This design was run with modified .lib files in place of the original ASAP7 PDK's. Gate delays, capacitances and power were changed (see the excerpt below), so these are not the results of the original ASAP7. The PDK's .lef, .gds and wire RC files are unchanged.

<file path="src/rtl/hilo_pkg.sv">
// Shared types for the HI/LO writeback pipeline: the stage entry record and the data width.
`ifndef W_DATA
`define W_DATA 32
`endif

package hilo_pkg;

  localparam int unsigned HILO_DATA_W = `W_DATA;

  typedef struct packed {
    logic                   valid;
    logic                   hi_we;
    logic                   lo_we;
    logic [HILO_DATA_W-1:0] hi;
    logic [HILO_DATA_W-1:0] lo;
  } hilo_entry_t;

  localparam hilo_entry_t HILO_EMPTY = '0;

  function automatic logic hilo_writes_any(input hilo_entry_t e);
    return e.valid & (e.hi_we | e.lo_we);
  endfunction

endpackage

</file>
<file path="src/rtl/hilo_pipe_stage_reg.sv">
// One HI/LO pipeline stage register: stall hold, kill (wins over hold), async active-low reset.
module hilo_stage_reg
  import hilo_pkg::*;
(
  input  logic        clk,
  input  logic        rst,
  input  logic        hold,
  input  logic        kill,
  input  hilo_entry_t d,
  output hilo_entry_t q
);

  always_ff @(posedge clk or negedge rst) begin
    if (!rst) begin
      q <= HILO_EMPTY;
    end else if (kill) begin
      q.valid <= 1'b0;
      q.hi_we <= 1'b0;
      q.lo_we <= 1'b0;
    end else if (!hold) begin
      q <= d;
    end
  end

endmodule

</file>
<file path="src/rtl/hilo_pipe.sv">
// HI/LO MEM/WB pipeline with commit at WB and youngest-first forwarding to EX.
// Optional macro HILO_COMMIT_CNT_EN adds the commit_cnt output.
module hilo_pipe
  import hilo_pkg::*;
#(
  parameter int unsigned DATA_W = 32
) (
  input  logic              clk,
  input  logic              rst,
  input  logic              reg_stall,
  input  logic              flush,
  input  logic              ex_valid,
  input  logic              ex_hi_we,
  input  logic              ex_lo_we,
  input  logic [DATA_W-1:0] ex_hi,
  input  logic [DATA_W-1:0] ex_lo,
  output logic [DATA_W-1:0] fwd_hi,
  output logic [DATA_W-1:0] fwd_lo,
  output logic [DATA_W-1:0] arch_hi,
  output logic [DATA_W-1:0] arch_lo,
  output logic              pending
`ifdef HILO_COMMIT_CNT_EN
  ,
  output logic [31:0]       commit_cnt
`endif
);

  hilo_entry_t ex_e;
  hilo_entry_t m_q;
  hilo_entry_t w_q;
  logic [DATA_W-1:0] hi_q;
  logic [DATA_W-1:0] lo_q;
  logic advance;
  logic commit_hi;
  logic commit_lo;

  always_comb begin
    ex_e       = HILO_EMPTY;
    ex_e.valid = ex_valid;
    ex_e.hi_we = ex_valid & ex_hi_we;
    ex_e.lo_we = ex_valid & ex_lo_we;
    ex_e.hi    = ex_hi;
    ex_e.lo    = ex_lo;
  end

  hilo_stage_reg u_stage_m (
    .clk  (clk),
    .rst  (rst),
    .hold (reg_stall),
    .kill (flush),
    .d    (ex_e),
    .q    (m_q)
  );

  hilo_stage_reg u_stage_w (
    .clk  (clk),
    .rst  (rst),
    .hold (reg_stall),
    .kill (flush),
    .d    (m_q),
    .q    (w_q)
  );

  // The WB entry is older than a faulting MEM instruction, so it still commits on flush.
  assign advance   = ~reg_stall | flush;
  assign commit_hi = advance & w_q.valid & w_q.hi_we;
  assign commit_lo = advance & w_q.valid & w_q.lo_we;

  always_ff @(posedge clk or negedge rst) begin
    if (!rst) begin
      hi_q <= '0;
      lo_q <= '0;
    end else begin
      if (commit_hi) hi_q <= w_q.hi;
      if (commit_lo) lo_q <= w_q.lo;
    end
  end

`ifdef HILO_COMMIT_CNT_EN
  always_ff @(posedge clk or negedge rst) begin
    if (!rst) begin
      commit_cnt <= '0;
    end else if (commit_hi | commit_lo) begin
      commit_cnt <= commit_cnt + 32'd1;
    end
  end
`endif

  always_comb begin
    fwd_hi = hi_q;
    if (m_q.valid & m_q.hi_we)      fwd_hi = m_q.hi;
    else if (w_q.valid & w_q.hi_we) fwd_hi = w_q.hi;
  end

  always_comb begin
    fwd_lo = lo_q;
    if (m_q.valid & m_q.lo_we)      fwd_lo = m_q.lo;
    else if (w_q.valid & w_q.lo_we) fwd_lo = w_q.lo;
  end

  assign arch_hi = hi_q;
  assign arch_lo = lo_q;
  assign pending = hilo_writes_any(m_q) | hilo_writes_any(w_q);

endmodule

</file>
<file path="config.mk">
export PLATFORM = asap7
export DESIGN_NAME = hilo_pipe
export DESIGN_NICKNAME = d
export VERILOG_FILES = /design/src/rtl/hilo_pkg.sv /design/src/rtl/hilo_pipe_stage_reg.sv /design/src/rtl/hilo_pipe.sv
export SDC_FILE = /design/constraint.sdc
export NUM_CORES = 1
export LEC_CHECK = 0
export ABC_CLOCK_PERIOD_IN_PS = 1090
export BUFFER_PORTS_ARGS = -buffer_cell BUFx2_ASAP7_75t_R
export CELL_PAD_IN_SITES_DETAIL_PLACEMENT = 0
export CELL_PAD_IN_SITES_GLOBAL_PLACEMENT = 1
export CORE_AREA = 2 2 23.5 17.3
export CORNER = WC
export CTS_BUF_LIST = BUFx16f_ASAP7_75t_R
export DETAILED_ROUTE_END_ITERATION = 8
export DIE_AREA = 0 0 25.5 19.3
export PLACE_DENSITY = 0.94
export SYNTH_ARGS = -nofsm -noshare
export SYNTH_HDL_FRONTEND = slang
export SYNTH_HIERARCHICAL = 1
export SYNTH_MINIMUM_KEEP_SIZE = 0
export SYNTH_SLANG_ARGS = --single-unit
export TNS_END_PERCENT = 50
export WC_NLDM_LIB_FILES = /design/modified/asap7sc7p5t_AO_RVT_SS_nldm_211120.lib /design/modified/asap7sc7p5t_INVBUF_RVT_SS_nldm_220122.lib /design/modified/asap7sc7p5t_OA_RVT_SS_nldm_211120.lib /design/modified/asap7sc7p5t_SIMPLE_RVT_SS_nldm_211120.lib /design/modified/asap7sc7p5t_SEQ_RVT_SS_nldm_220123.lib
</file>
<file path="constraint.sdc">
# times in ps, capacitances in fF
create_clock -name clk -period 1090 [get_ports clk]
set_input_delay 218 -clock clk [delete_from_list [all_inputs] [get_ports clk]]
set_output_delay 218 -clock clk [all_outputs]
set_load 0.5 [all_outputs]
</file>
<file path="asap7_excerpts/config.mk">
# Some lines of asap7/config.mk
# The design's config.mk overrides what is set with ?=.
export DONT_USE_CELLS          = *x1p*_ASAP7* *xp*_ASAP7*
export DONT_USE_CELLS          += SDF* ICG*
export IO_PLACER_H             ?= M4
export IO_PLACER_V             ?= M5
export PLACE_DENSITY ?= 0.60
export MIN_ROUTING_LAYER       ?= M2
export MIN_CLK_ROUTING_LAYER   ?= M4
export MAX_ROUTING_LAYER       ?= M7
</file>
<file path="asap7_excerpts/tech.lef">
# Some lines of asap7/lef/asap7_tech_1x_201209.lef
LAYER M1
  TYPE ROUTING ;
  DIRECTION VERTICAL ;
  PITCH 0.036 ;
  WIDTH 0.018 ;
END M1
LAYER M2
  TYPE ROUTING ;
  DIRECTION HORIZONTAL ;
  WIDTH 0.018 ;
  PITCH 0.045 0.036 ;
END M2
LAYER M3
  TYPE ROUTING ;
  DIRECTION VERTICAL ;
  PITCH 0.036 ;
  WIDTH 0.018 ;
END M3
LAYER M4
  TYPE ROUTING ;
  DIRECTION HORIZONTAL ;
  PITCH 0.048 ;
  WIDTH 0.024 ;
END M4
LAYER M5
  TYPE ROUTING ;
  DIRECTION VERTICAL ;
  PITCH 0.048 ;
  WIDTH 0.024 ;
END M5
LAYER M6
  TYPE ROUTING ;
  DIRECTION HORIZONTAL ;
  PITCH 0.064 ;
  WIDTH 0.032 ;
END M6
LAYER M7
  TYPE ROUTING ;
  DIRECTION VERTICAL ;
  PITCH 0.064 ;
  WIDTH 0.032 ;
  TYPE ROUTING ;
  DIRECTION VERTICAL ;
END M7
# Some lines of asap7/lef/asap7sc7p5t_28_R_1x_220121a.lef
SITE asap7sc7p5t
  CLASS CORE ;
  SIZE 0.054 BY 0.270 ;
END asap7sc7p5t
</file>
<file path="asap7_excerpts/setRC.tcl">
# Some lines of asap7/setRC.tcl
# kohm/um and fF/um, for estimates until the routed wires are extracted.
set_layer_rc -layer M2 -resistance 4.62311E-02 -capacitance 1.84542E-01
set_layer_rc -layer M3 -resistance 3.63251E-02 -capacitance 1.53955E-01
set_layer_rc -layer M4 -resistance 2.03083E-02 -capacitance 1.89434E-01
set_layer_rc -layer M5 -resistance 1.93005E-02 -capacitance 1.71593E-01
set_layer_rc -layer M6 -resistance 1.18619E-02 -capacitance 1.76146E-01
set_layer_rc -layer M7 -resistance 1.25311E-02 -capacitance 1.47030E-01
set_wire_rc -signal -resistance 3.23151E-02 -capacitance 1.73323E-01
set_wire_rc -clock -resistance 5.13971E-02 -capacitance 1.44549E-01
</file>
<file path="asap7_excerpts/modified/cells.lib">
/* modified .lib: these are not the original PDK's values */
/* An excerpt, not the whole library; the values are the modified ones that the flow read. Cells:
   for some kinds of gate, the type with the most instances after synthesis (run 1). Some cells of
   the worst setup path after layout (run 1) are included. Delay tables are given for some arcs of
   that path, cut to the rows and columns near its slews and loads. The other tables are samples,
   cut to their first index points. All files have the units and conditions of the first. Other
   cells, attributes and tables are omitted. */
/* /design/modified/asap7sc7p5t_AO_RVT_SS_nldm_211120.lib (modified) */
library (asap7sc7p5t_AO_RVT_SS_nldm_211120) {
  delay_model : table_lookup;
  capacitive_load_unit (1,ff);
  leakage_power_unit : "1pW";
  time_unit : "1ps";
  voltage_unit : "1V";
  nom_voltage : 0.63;
  lu_table_template (delay_template_7x7_x1) {
    variable_1 : input_net_transition;
    variable_2 : total_output_net_capacitance;
  }
  power_lut_template (power_template_7x7_x1) {
    variable_1 : input_transition_time;
    variable_2 : total_output_net_capacitance;
  }
  cell (AO21x2_ASAP7_75t_R) {
    area : 0.10206;
    leakage_power () {
      value : 4053.33;
    }
    pin (Y) {
      direction : output;
      function : "(A1 * A2) + (B)";
      timing () {
        related_pin : "A1";
        timing_sense : positive_unate;
        timing_type : combinational;
        cell_rise (delay_template_7x7_x1) {
          index_1 ("5, 10, 20");
          index_2 ("1.44, 2.88, 5.76");
          values ( \
            "31.9237, 38.194, 49.1712", \
            "33.3536, 39.6214, 50.6079", \
            "36.1179, 42.3593, 53.341" \
          );
        }
      }
      internal_power () {
        related_pin : "B";
        when : "(!A1 * !A2)";
        rise_power (power_template_7x7_x1) {
          index_1 ("5, 10, 20");
          index_2 ("1.44, 2.88");
          values ( \
            "0.127663, 0.133329", \
            "0.125943, 0.131541", \
            "0.121659, 0.126669" \
          );
        }
      }
    }
    pin (A1) {
      direction : input;
      capacitance : 0.530402;
      rise_capacitance : 0.530402;
      fall_capacitance : 0.523265;
    }
    pin (A2) {
      direction : input;
      capacitance : 0.545577;
      rise_capacitance : 0.545577;
      fall_capacitance : 0.545469;
    }
    pin (B) {
      direction : input;
      capacitance : 0.546197;
      rise_capacitance : 0.54233;
      fall_capacitance : 0.546197;
    }
  }
}
/* /design/modified/asap7sc7p5t_INVBUF_RVT_SS_nldm_220122.lib (modified) */
library (asap7sc7p5t_INVBUF_RVT_SS_nldm_211120) {
  lu_table_template (delay_template_7x7_x1) {
    variable_1 : input_net_transition;
    variable_2 : total_output_net_capacitance;
  }
  cell (BUFx2_ASAP7_75t_R) {
    area : 0.0729;
    leakage_power () {
      value : 2112.21;
    }
    pin (Y) {
      direction : output;
      function : "A";
    }
    pin (A) {
      direction : input;
      capacitance : 0.552085;
      rise_capacitance : 0.552085;
      fall_capacitance : 0.551949;
    }
  }
  cell (BUFx3_ASAP7_75t_R) {
    area : 0.08748;
    pin (Y) {
      direction : output;
      function : "A";
      timing () {
        related_pin : "A";
        timing_sense : positive_unate;
        timing_type : combinational;
        cell_rise (delay_template_7x7_x1) {
          index_1 ("40, 80, 160");
          index_2 ("11.52, 23.04, 46.08, 92.16");
          values ( \
            "88.2413, 126.751, 203.267, 355.987", \
            "103.943, 142.315, 218.807, 371.549", \
            "125.707, 164.286, 240.441, 393.216" \
          );
        }
      }
    }
    pin (A) {
      direction : input;
      capacitance : 0.640601;
      rise_capacitance : 0.640545;
      fall_capacitance : 0.640601;
    }
  }
  cell (INVx1_ASAP7_75t_R) {
    area : 0.04374;
    leakage_power () {
      value : 975.878;
    }
    pin (Y) {
      direction : output;
      function : "!A";
    }
    pin (A) {
      direction : input;
      capacitance : 0.486163;
      rise_capacitance : 0.486163;
      fall_capacitance : 0.485614;
    }
  }
  cell (INVx3_ASAP7_75t_R) {
    area : 0.0729;
    pin (Y) {
      direction : output;
      function : "!A";
      timing () {
        related_pin : "A";
        timing_sense : negative_unate;
        timing_type : combinational;
        cell_fall (delay_template_7x7_x1) {
          index_1 ("20, 40, 80");
          index_2 ("11.52, 23.04, 46.08, 92.16");
          values ( \
            "31.5016, 51.8924, 92.7669, 174.637", \
            "39.9749, 60.4977, 101.301, 182.731", \
            "54.9253, 77.5581, 118.355, 199.926" \
          );
        }
      }
    }
    pin (A) {
      direction : input;
      capacitance : 1.37942;
      rise_capacitance : 1.37942;
      fall_capacitance : 1.37743;
    }
  }
}
/* /design/modified/asap7sc7p5t_OA_RVT_SS_nldm_211120.lib (modified) */
library (asap7sc7p5t_OA_RVT_SS_nldm_211120) {
  lu_table_template (delay_template_7x7_x1) {
    variable_1 : input_net_transition;
    variable_2 : total_output_net_capacitance;
  }
  cell (OA211x2_ASAP7_75t_R) {
    area : 0.11664;
    leakage_power () {
      value : 2603.88;
    }
    pin (Y) {
      direction : output;
      function : "(A1 * B * C) + (A2 * B * C)";
    }
    pin (A1) {
      direction : input;
      capacitance : 0.556597;
      rise_capacitance : 0.553566;
      fall_capacitance : 0.556597;
    }
    pin (A2) {
      direction : input;
      capacitance : 0.592126;
      rise_capacitance : 0.592126;
      fall_capacitance : 0.591572;
    }
    pin (B) {
      direction : input;
      capacitance : 0.448879;
      rise_capacitance : 0.448879;
      fall_capacitance : 0.44272;
    }
    pin (C) {
      direction : input;
      capacitance : 0.461442;
      rise_capacitance : 0.461442;
      fall_capacitance : 0.452971;
    }
  }
  cell (OA21x2_ASAP7_75t_R) {
    area : 0.10206;
    pin (Y) {
      direction : output;
      function : "(A1 * B) + (A2 * B)";
      timing () {
        related_pin : "A2";
        timing_sense : positive_unate;
        timing_type : combinational;
        cell_rise (delay_template_7x7_x1) {
          index_1 ("80, 160, 320");
          index_2 ("1.44, 2.88");
          values ( \
            "95.9699, 107.034", \
            "121.67, 132.893", \
            "156.304, 169.195" \
          );
        }
      }
    }
    pin (A1) {
      direction : input;
      capacitance : 0.630996;
      rise_capacitance : 0.625247;
      fall_capacitance : 0.630996;
    }
    pin (A2) {
      direction : input;
      capacitance : 0.667797;
      rise_capacitance : 0.667797;
      fall_capacitance : 0.666838;
    }
    pin (B) {
      direction : input;
      capacitance : 0.653878;
      rise_capacitance : 0.653878;
      fall_capacitance : 0.646423;
    }
  }
}
/* /design/modified/asap7sc7p5t_SIMPLE_RVT_SS_nldm_211120.lib (modified) */
library (asap7sc7p5t_SIMPLE_RVT_SS_nldm_211120) {
  lu_table_template (delay_template_7x7_x1) {
    variable_1 : input_net_transition;
    variable_2 : total_output_net_capacitance;
  }
  power_lut_template (power_template_7x7_x1) {
    variable_1 : input_transition_time;
    variable_2 : total_output_net_capacitance;
  }
  cell (AND2x4_ASAP7_75t_R) {
    area : 0.1458;
    leakage_power () {
      value : 5329.97;
    }
    pin (Y) {
      direction : output;
      function : "(A * B)";
      timing () {
        related_pin : "A";
        timing_sense : positive_unate;
        timing_type : combinational;
        cell_rise (delay_template_7x7_x1) {
          index_1 ("5, 10");
          index_2 ("2.88, 5.76, 11.52");
          values ( \
            "29.0354, 35.0042, 45.5571", \
            "30.5358, 36.4887, 47.0547" \
          );
        }
      }
    }
    pin (A) {
      direction : input;
      capacitance : 0.943285;
      rise_capacitance : 0.943285;
      fall_capacitance : 0.923933;
    }
    pin (B) {
      direction : input;
      capacitance : 0.905724;
      rise_capacitance : 0.905191;
      fall_capacitance : 0.905724;
    }
  }
  cell (NAND2x1_ASAP7_75t_R) {
    area : 0.08748;
    leakage_power () {
      value : 1458.46;
    }
    pin (Y) {
      direction : output;
      function : "(!A) + (!B)";
      timing () {
        related_pin : "A";
        timing_sense : negative_unate;
        timing_type : combinational;
        cell_rise (delay_template_7x7_x1) {
          index_1 ("80, 160");
          index_2 ("0.72, 1.44, 2.88, 5.76");
          values ( \
            "51.1269, 61.6279, 78.8526, 105.963", \
            "69.4548, 83.862, 107.284, 144.07" \
          );
        }
      }
    }
    pin (A) {
      direction : input;
      capacitance : 1.00814;
      rise_capacitance : 1.00814;
      fall_capacitance : 0.972738;
    }
    pin (B) {
      direction : input;
      capacitance : 1.00764;
      rise_capacitance : 1.00754;
      fall_capacitance : 1.00764;
    }
  }
  cell (NOR2x1_ASAP7_75t_R) {
    area : 0.08748;
    leakage_power () {
      value : 1717.71;
    }
    pin (Y) {
      direction : output;
      function : "(!A * !B)";
      timing () {
        related_pin : "A";
        timing_sense : negative_unate;
        timing_type : combinational;
        cell_rise (delay_template_7x7_x1) {
          index_1 ("5, 10, 20");
          index_2 ("0.72, 1.44, 2.88");
          values ( \
            "24.1243, 32.169, 48.0828", \
            "26.9479, 35.0522, 51.0314", \
            "31.8358, 40.0007, 56.0771" \
          );
        }
      }
      internal_power () {
        related_pin : "B";
        rise_power (power_template_7x7_x1) {
          index_1 ("5, 10");
          index_2 ("0.72, 1.44");
          values ( \
            "0.245316, 0.248887", \
            "0.238739, 0.243022" \
          );
        }
      }
    }
    pin (A) {
      direction : input;
      capacitance : 1.15645;
      rise_capacitance : 1.1231;
      fall_capacitance : 1.15645;
    }
    pin (B) {
      direction : input;
      capacitance : 1.17545;
      rise_capacitance : 1.17545;
      fall_capacitance : 1.17334;
    }
  }
  cell (OR4x1_ASAP7_75t_R) {
    area : 0.10206;
    leakage_power () {
      value : 1012.29;
    }
    pin (Y) {
      direction : output;
      function : "(A) + (B) + (C) + (D)";
      timing () {
        related_pin : "A";
        timing_sense : positive_unate;
        timing_type : combinational;
        cell_rise (delay_template_7x7_x1) {
          index_1 ("5, 10, 20");
          index_2 ("0.72, 1.44");
          values ( \
            "36.5397, 45.7894", \
            "40.0918, 49.3432", \
            "46.7938, 56.0644" \
          );
        }
      }
    }
    pin (A) {
      direction : input;
      capacitance : 0.576148;
      rise_capacitance : 0.576148;
      fall_capacitance : 0.573217;
    }
    pin (B) {
      direction : input;
      capacitance : 0.530275;
      rise_capacitance : 0.52362;
      fall_capacitance : 0.530275;
    }
    pin (C) {
      direction : input;
      capacitance : 0.526087;
      rise_capacitance : 0.517865;
      fall_capacitance : 0.526087;
    }
    pin (D) {
      direction : input;
      capacitance : 0.545944;
      rise_capacitance : 0.535903;
      fall_capacitance : 0.545944;
    }
  }
  cell (TIEHIx1_ASAP7_75t_R) {
    area : 0.04374;
    leakage_power () {
      value : 2.26833;
    }
    pin (H) {
      direction : output;
      function : "1";
    }
  }
}
/* /design/modified/asap7sc7p5t_SEQ_RVT_SS_nldm_220123.lib (modified) */
library (asap7sc7p5t_SEQ_RVT_SS_nldm_220123) {
  lu_table_template (delay_template_7x7) {
    variable_1 : input_net_transition;
    variable_2 : total_output_net_capacitance;
  }
  power_lut_template (passive_power_template_7x1) {
    variable_1 : input_transition_time;
  }
  cell (DFFASRHQNx1_ASAP7_75t_R) {
    area : 0.37908;
    leakage_power () {
      value : 3724.08;
    }
    pin (QN) {
      direction : output;
      function : "IQN";
      timing () {
        related_pin : "CLK";
        timing_sense : non_unate;
        timing_type : rising_edge;
        cell_rise (delay_template_7x7) {
          index_1 ("10, 20, 40");
          index_2 ("0.72, 1.44, 2.88");
          values ( \
            "95.0213, 105.04, 121.619", \
            "99.5948, 109.623, 126.204", \
            "108.134, 118.137, 134.715" \
          );
        }
      }
    }
    pin (CLK) {
      direction : input;
      capacitance : 0.364545;
      rise_capacitance : 0.364545;
      fall_capacitance : 0.364053;
      internal_power () {
        when : "(!D * !RESETN * !SETN * !QN)";
        rise_power (passive_power_template_7x1) {
          index_1 ("5, 10, 20");
          values ( \
            "0.250476, 0.248621, 0.245683" \
          );
        }
      }
    }
    pin (D) {
      direction : input;
      capacitance : 0.443361;
      rise_capacitance : 0.443361;
      fall_capacitance : 0.438222;
    }
    pin (RESETN) {
      direction : input;
      capacitance : 0.591381;
      rise_capacitance : 0.591381;
      fall_capacitance : 0.588895;
    }
    pin (SETN) {
      direction : input;
      capacitance : 0.862184;
      rise_capacitance : 0.862184;
      fall_capacitance : 0.861756;
    }
    ff (IQN,IQNN) {
      clear : "!SETN";
      clocked_on : "CLK";
      next_state : "!D";
      preset : "!RESETN";
    }
  }
}
</file>
# results with the modified .lib
# Yosys cells after proc, flatten, opt, wreduce, memory -nomap -nowiden
# Index checks and enable logic that the tools add are counted.
[word_totals]
reg_bits = 198
latchBits = 0
ram_bits = 0
rom_bits = 0
input_bits = 71
wordCells = 39
n_memories = 0
[classes]
add_sub_neg = 0
mul = 0
n_div = 0
n_lt_le_gt_ge = 0
n_eq_ne = 1
shifts = 0
n_mux = 8
n_bitwise = 17
reduce_logical = 1
[ops]
columns = ["operator", "n"]
rows = [
  ["67-bit 2-to-1 mux", 2],
  ["32-bit 2-to-1 mux", 4],
  ["1-bit AND", 11],
  ["3-bit 2-to-1 mux", 2],
  ["1-bit bitwise OR", 4],
  ["2-bit by 1-bit != test with 1-bit output, second input constant", 1],
  ["1-bit NOT", 2],
  ["2-bit AND reduction", 1],
]

# Depth between registers and ports, before layout
# Gate-level depths: netlist (run 1).
[depth]
ltp_word = 4
mapped_depth = 7
ltp_nobuf = 4

# Hierarchy
# Netlist (run 1), hierarchy kept.
[modules_own_cells]
columns = ["mod", "instances", "cells_per_inst", "area_per_inst_um2"]
rows = [
  ["hilo_stage_reg", 2, 288, 44.046],
  ["hilo_pipe", 1, 529, 71.150],
]

# Worst setup path before layout (run 1)
# Ideal clock, no wire load.
[synth_timing]
path_kind = "register to output"
start = "register u_stage_w/q[66] in the netlist's numbering"
end = "output port fwd_hi[0]"
arrival_time_ps = 455.1
path_slack_ps = 416.9
path_stages_with_launch = 7
path_buffers = 2
path_cell_list = "DFFASRHQNx1 -> INVx1 -> BUFx3 -> BUFx3 -> AOI21x1 -> AO221x1 -> OA21x2"
[synth_via]
elab_chain_cells = 3
[synth_lines]
columns = ["element", "line", "text"]
rows = [
  ["from (decl)", "hilo_pipe_stage_reg.sv:10", "output hilo_entry_t q"],
  ["1-bit AND", "hilo_pipe.sv:92", "else if (w_q.valid & w_q.hi_we) fwd_hi = w_q.hi;"],
  ["32-bit 2-to-1 mux", "hilo_pipe.sv:92", ""],
  ["32-bit 2-to-1 mux", "hilo_pipe.sv:91", "if (m_q.valid & m_q.hi_we) fwd_hi = m_q.hi;"],
  ["to (decl)", "hilo_pipe.sv:17", "output logic [DATA_W-1:0] fwd_hi,"],
]
# Every way passes these cells.

# Worst setup path in the final report (run 1)
[layout_timing]
start = "register u_stage_m/q[66] in the netlist's numbering"
end = "output port fwd_hi[24]"
[layout_via]
elab_chain_cells = 2
[layout_lines]
columns = ["element", "line"]
rows = [
  ["from (decl)", "hilo_pipe_stage_reg.sv:10"],
  ["1-bit AND", "hilo_pipe.sv:91"],
  ["32-bit 2-to-1 mux", "hilo_pipe.sv:91"],
]
# Every way passes these cells.

# Use of the excerpt's cells after synthesis (run 1)
[synth_cell_usage]
columns = ["cell", "n", "area_um2"]
rows = [
  ["INVx1", 203, 8.879],
  ["DFFASRHQNx1", 198, 75.058],
  ["NOR2x1", 128, 11.197],
  ["AO21x2", 104, 10.614],
  ["OA211x2", 64, 7.465],
  ["OA21x2", 64, 6.532],
  ["BUFx2", 45, 3.280],
  ["NAND2x1", 14, 1.225],
  ["BUFx3", 11, 0.962],
  ["TIEHIx1", 3, 0.131],
  ["AND2x4", 2, 0.292],
  ["OR4x1", 1, 0.102],
  ["other types (10)", 268, 33.505],
  ["all cells", 1105, 159.243],
]

# Slew, load and delay along the final worst setup path (run 1)
# Extracted parasitics: loads include the wires, and delays are computed at the effective capacitance, not at the whole load.
[layout_launch]
path_kind = "register to output"
launch_clock_arrival_ps = 141.3
[layout_path_arcs]
columns = ["cell", "arc", "edges", "input_wire_delay_ps", "input_slew_ps", "fanout", "output_load_fF", "cell_delay_ps"]
rows = [
  ["DFFASRHQNx1", "CLK to QN", "rise to rise", 0.0, 29.7, 1, 1.45, 113.8],
  ["INVx3", "A to Y", "rise to fall", 0.1, 51.0, 43, 33.14, 80.0],
  ["NAND2x1", "A to Y", "fall to rise", 3.9, 139.0, 3, 2.07, 87.5],
  ["BUFx3", "A to Y", "rise to rise", 0.2, 97.6, 31, 29.88, 162.9],
  ["OA21x2", "A2 to Y", "rise to rise", 18.7, 251.5, 1, 1.01, 137.8],
  ["BUFx2", "A to Y", "rise to rise", 0.1, 45.7, 1, 0.85, 55.7],
]
[layout_capture]
arrival_time_ps = 802.0
t_required_ps = 872.0
path_slack_ps = 70.0

# results with the modified .lib
==> results.py, run 1 <==
metrics = {
    "global_route": {
        "grt_max_degree": 102,
        "grtUsageTotal_pct": 9.14,
        "grt_pass1_vias": 10400,
        "overflow": 0,
        "grt_pass1_wl_um": 5750,
    },
    "pwr": {
        "power_density_nw_per_um2": 2270,
        "vdd_drop_max_uv": 1570,
        "sw_frac_of_total_pct": 28.3,
        "p_int_uw": 294,
        "p_comb_share_pct": 19.3,
        "pwr-share-seq_pct": 44.3,
        "clock_power_share_pct": 36.4,
        "switchingPower_uw": 117,
        "p_leak_nw": 2630,
    },
    "synth": {
        "synth.distinct_cells": 22,
        "ys_warn_count": 34,
        "synth_seq_area_share_pct": 47.1,
        "synthCells": 1105,
        "syn_area_um2": 159,
        "ys_ff_latch": 198,
        "syn_avg_cell_area_um2": 0.144,
    },
    "detailed_routing": {
        "drt_first_iter_violations": 370,
        "wirelength_um": 3820,
        "vias": 11700,
        "drc_errors": 0,
        "wl_m2_um": 1400,
        "wl_per_cell_um": 2.43,
        "viasPerCell": 7.49,
        "drtPass1Iterations": 4,
        "wl_m3_um": 1800,
        "wl_m4_um": 479,
        "antenna_left": 0,
    },
    "timing": {
        "slew_headroom_pct": 17.0,
        "setup_viol_count_final": 0,
        "clock.fmax_ghz": 0.980,
        "min_period_ps": 1020,
        "hold_viol_final": 0,
        "finalClockSkew_ps": 15.1,
        "worstMarginPinSlew_ps": 266,
        "tns_ps": 0,
        "period_share_pct": 93.6,
        "rsz0062_at_grt": "no",
        "drv_slew": 0,
        "fin_ws_ps": 70.0,
    },
    "floorplanning": {
        "die_x_um": 25.5,
        "core_um2": 324,
        "start_util_pct": 49.1,
        "io_pins": 200,
        "num_rows": 56,
        "dieArea_um2": 492,
        "die_y_um": 19.3,
    },
    "critical_path": {
        "worstPathArrival_ps": 802,
        "ff2ff_path_depth": 5,
        "required_ps": 872,
        "criticalPathCategory": "register to primary output",
        "cp-end-kind": "primary output",
        "critPathMaxFanout": 43,
        "startpoint_type": "register",
    },
    "finish": {
        "fin_area_um2": 183,
        "fin_cells": 1567,
        "final_common_cell": "BUFx2",
        "n_antenna_cell": 0,
        "fillCellCount": 1694,
        "layout_common_cells": "BUFx2 (207), INVx1 (200), DFFASRHQNx1 (198), TIEHIx1 (198), NOR2x1 (128)",
        "syn_to_final_growth_pct": 14.8,
        "multi_input_area_um2": 63.3,
        "final_nets": 1513,
        "register_area_um2": 75.1,
        "drive_above_1_share_pct": 33.8,
    },
    "clock_tree": {
        "cts_hold_buf": 0,
        "htreeDepth": 4,
        "clock_latency_ps": 147,
        "cts.sinks": 198,
        "cts_tree": "built",
        "clock_path_buffers": 2,
        "path_clk_slew_ps": 30,
        "cts_setup_buffers": 0,
        "cts_made_buffers": 17,
        "root_buffer": "BUFx16f",
        "cts_resized": 0,
    },
    "outcome": {
        "status": "completed",
    },
    "place": {
        "place_hpwl_um": 2550,
        "dp.cells": 1535,
        "pre_cts_ws_ps": 234,
        "io_buffer_count": 199,
        "place_area_um2": 176,
        "gp_routability_congestion": 0.555,
    },
    "worst_hold_path": {
        "hp-class": "primary input to asynchronous set/reset pin",
    },
    "flow_run": {
        "max_cap_viol_count": 0,
    },
}
==> layer usage <==
metal	track usage (%)	part of all wire, %
M2	21.3	37
M3	17.8	47
M4	3.67	13
M5	2.12	3.7
M6	0	0
M7	0	0
==> registers in the layout, indices dropped and copies added, names as in the netlist <==
name and count:
arch_lo 32, u_stage_m/q 67, u_stage_w/q 67, arch_hi 32
==> area by class of cell <==
| class | instances | area share (%) |
|---|---|---|
| inverters | 203 | 4.95 |
| tie cells | 198 | 4.74 |
| multi-input cells | 605 | 34.6 |
| well taps | 112 | 1.79 |
| clock buffers | 17 | 2.98 |
| clock inverters | 15 | 0.718 |
| flip-flops and latches | 198 | 41.0 |
| repair buffers | 219 | 9.16 |
==> stage by stage <==
step           util (%)  power, mW  hold WS [ps]
2_1_floorplan         -      0.251           132
5_1_grt            56.4      0.427          99.1
6_report           56.4      0.415           103
3_5_place_dp       54.3      0.267           135
3_3_place_gp       54.3      0.266           135
4_1_cts            56.4      0.415           103
==> critical path: stages, from the launching register on <==
cell and delay, ps:
DFFASRHQNx1 114, INVx3 80, NAND2x1 87, BUFx3 163, OA21x2 138, BUFx2 56
==> logic make-up after synthesis <==
logic type             count (synthesis)  synth area share (%)
other                                  3                0.0824
buffers and inverters                299                  13.0
flip-flops                           198                  47.1
AO/OA/AOI/OAI                        456                  31.4
AND/OR/NAND/NOR                      149                  8.34
==> cell usage after synthesis <==
master         n  area (um^2)
BUFx12f       18         4.72
AO21x2       104         10.6
AOI21x1       70         8.16
BUFx5          8        0.933
AND2x2         2        0.175
BUFx2         45         3.28
OR4x1          1        0.102
BUFx4f         3        0.350
NOR2x2         2        0.292
OA21x2        64         6.53
NOR2x1       128         11.2
OA211x2       64         7.46
DFFASRHQNx1  198         75.1
INVx1        203         8.88
OAI21x1        2        0.233
AO221x1       64         9.33
AND2x4         2        0.292
BUFx6f        11         1.60
BUFx3         11        0.962
TIEHIx1        3        0.131
NAND2x1       14         1.22
AO21x1        88         7.70
==> power groups by stage <==
stage	sequential, mW	clock [mW]	combinational (mW)
floorplan	0.186	0	0.0657
global placement	0.187	0	0.0787
detailed placement	0.187	0	0.0795
CTS	0.184	0.152	0.0798
global route	0.185	0.158	0.0845
finish	0.184	0.151	0.0799
==> path summary, 6_finish.rpt <==
check | start | to | slack [ps]
max reg2reg | u_stage_w/q[66] | arch_lo[24] | 362
min | rst | u_stage_w/q[36] | 103
max | u_stage_m/q[66] | fwd_hi[24] | 70
max in group asynchronous | rst | u_stage_w/q[4] | 687
min reg2reg | u_stage_m/q[58] | u_stage_w/q[58] | 133
min in group clk | ex_hi[27] | u_stage_m/q[59] | 109
Power figures use the tool's default switching activity.
==> run 2, diff against run 1 <==
--- a/config.mk
+++ b/config.mk
@@ -15,6 +15,7 @@
 export DETAILED_ROUTE_END_ITERATION = 8
 export DIE_AREA = 0 0 25.5 19.3
 export PLACE_DENSITY = 0.94
+export REMOVE_ABC_BUFFERS = 1
 export SYNTH_ARGS = -nofsm -noshare
 export SYNTH_HDL_FRONTEND = slang
 export SYNTH_HIERARCHICAL = 1
# results with the modified .lib
==> run 2 against run 1 <==
Effect of this change:
- total power is essentially flat
- fmax decreased by 1.9%
- largest cell class unchanged
- sequential share of layout area about the same
- critical path depth unchanged
- clock power is essentially flat
- worst hold slack improved by 0.47 ps
==> results.py, run 2 (same netlist as run 1, synthesis figures left out) <==
metrics = {
    "timing": {
        "clock.fmax_ghz": 0.962,
        "worstMarginPinSlew_ps": 279,
        "hold_viol_final": 0,
        "holdWs_ps": 104,
        "finalClockSkew_ps": 20.9,
        "setup_viol_count_final": 0,
        "period_share_pct": 95.4,
        "slew_headroom_pct": 12.8,
        "rsz0062_at_grt": "no",
        "drv_slew": 0,
        "min_period_ps": 1039,
        "fin_ws_ps": 50.5,
    },
    "finish": {
        "n_antenna_cell": 0,
        "syn_to_final_growth_pct": 14.7,
        "final_common_cell": "BUFx2",
        "final_nets": 1511,
        "drive_above_1_share_pct": 33.9,
        "top_regs": "u_stage_m/q x67, u_stage_w/q x67",
        "layout_common_cells": "BUFx2 (203), INVx1 (198), DFFASRHQNx1 (198), TIEHIx1 (198), NOR2x1 (128)",
        "fin_cells": 1565,
        "fin_area_um2": 183,
        "fillCellCount": 1721,
    },
    "global_route": {
        "grt_use_m4_pct": 3.84,
        "grt_pass1_vias": 10300,
        "grtUsagem3_pct": 17.1,
        "overflow": 0,
        "grt_max_degree": 83,
        "grt_pass1_wl_um": 5810,
        "grtUsageTotal_pct": 9.27,
        "grt.busiest_layer": "M2",
        "grtUsagem2_pct": 22.3,
    },
    "floorplanning": {
        "core_um2": 324,
        "dieArea_um2": 492,
        "start_util_pct": 49.1,
        "die_y_um": 19.3,
        "num_rows": 56,
        "io_pins": 200,
        "die_x_um": 25.5,
    },
    "critical_path": {
        "required_ps": 872,
        "path_cells": "INVx3 > NAND2x1 > BUFx6f > OA21x2 > BUFx2",
        "worstPathArrival_ps": 821,
        "critPathSlowestCell": "NAND2x1",
        "crit_path_max_incr_delay_ps": 160,
        "critical_path.top_delay_family": "buffers and inverters",
        "cp-end-kind": "primary output",
        "worst-path-buf-inv": 3,
        "critPathMaxFanout": 49,
        "criticalPathCategory": "register to primary output",
        "startpoint_type": "register",
    },
    "detailed_routing": {
        "drt_first_iter_violations": 408,
        "drc_errors": 0,
        "wirelength_um": 3800,
        "antenna_left": 0,
        "viasPerCell": 7.41,
        "vias": 11600,
        "wl_per_cell_um": 2.43,
        "drtPass1Iterations": 5,
    },
    "clock_tree": {
        "clock_latency_ps": 154,
        "cts_resized": 0,
        "cts_tree": "built",
        "cts.sinks": 198,
        "path_clk_slew_ps": 30,
        "cts_made_buffers": 17,
        "root_buffer": "BUFx16f",
        "htreeDepth": 4,
        "cts_hold_buf": 0,
        "cts_setup_buffers": 0,
        "clock_path_buffers": 2,
    },
    "pwr": {
        "p_leak_nw": 2630,
        "power_uw": 415,
        "vdd_drop_max_uv": 1610,
        "power_density_nw_per_um2": 2270,
    },
    "flow_run": {
        "max_cap_viol_count": 0,
    },
    "place": {
        "gp_routability_congestion": 0.541,
        "place_area_um2": 176,
        "place_hpwl_um": 2510,
        "pre_cts_ws_ps": 194,
        "io_buffer_count": 199,
        "dp.cells": 1533,
    },
    "outcome": {
        "status": "completed",
    },
    "worst_hold_path": {
        "hp-class": "primary input to asynchronous set/reset pin",
    },
}
[run 2: changes by cell type in the layout (fill, tap and decap cells not counted), sizes merged]
cell	previous run	this run
BUF	236	234
CKINVDC	1	0
INV	217	218
[run 2: layer usage]
| layer | vias up | share of wire (%) | wire (um) |
|---|---|---|---|
| M3 | 927 | 45 | 1720 |
| M2 | 6375 | 38 | 1430 |
| M5 | 2 | 4.3 | 164 |
| M1 | 4146 | - | - |
| M4 | 150 | 13 | 490 |
| M7 | - | 0 | 0 |
| M6 | 0 | 0 | 0 |
[run 2: area by class of cell]
class,count,area [um^2],share of cell area (%)
Clock buffer,17,5.45,2.99
Clock inverter,15,1.12,0.615
Inverter,203,9.04,4.95
Multi-Input combinational cell,605,63.3,34.7
Sequential cell,198,75.1,41.1
Tap cell,112,3.27,1.79
Tie cell,198,8.66,4.74
Timing Repair Buffer,217,16.8,9.17
[run 2: power breakdown]
| group | switching (mW) | total, mW | internal (mW) |
|---|---|---|---|
| combinational | 0.0393 | 0.0796 | 0.0382 |
| sequential | 0.0140 | 0.184 | 0.169 |
| clock | 0.0640 | 0.151 | 0.0870 |
| total | 0.117 | 0.415 | 0.294 |
[run 2: per-stage QoR]
stage               utilization, %  TNS [ps]
floorplan                        -    -21766
global placement              54.3         0
detailed placement            54.3         0
CTS                           56.4         0
global route                  56.4         0
finish                        56.4         0
[run 2: worst paths after layout]
path	from	depth (start not counted)	endpoint	slack (ps)
setup / recovery	u_stage_m/q[66]	5	fwd_lo[13]	51
hold / removal	rst	1	u_stage_w/q[52]	104
setup reg to reg	u_stage_w/q[64]	5	arch_lo[31]	385
hold reg to reg	u_stage_m/q[62]	2	u_stage_w/q[62]	133
max in group asynchronous	rst	2	u_stage_w/q[59]	701
min in group clk	ex_lo[1]	2	u_stage_m/q[1]	106
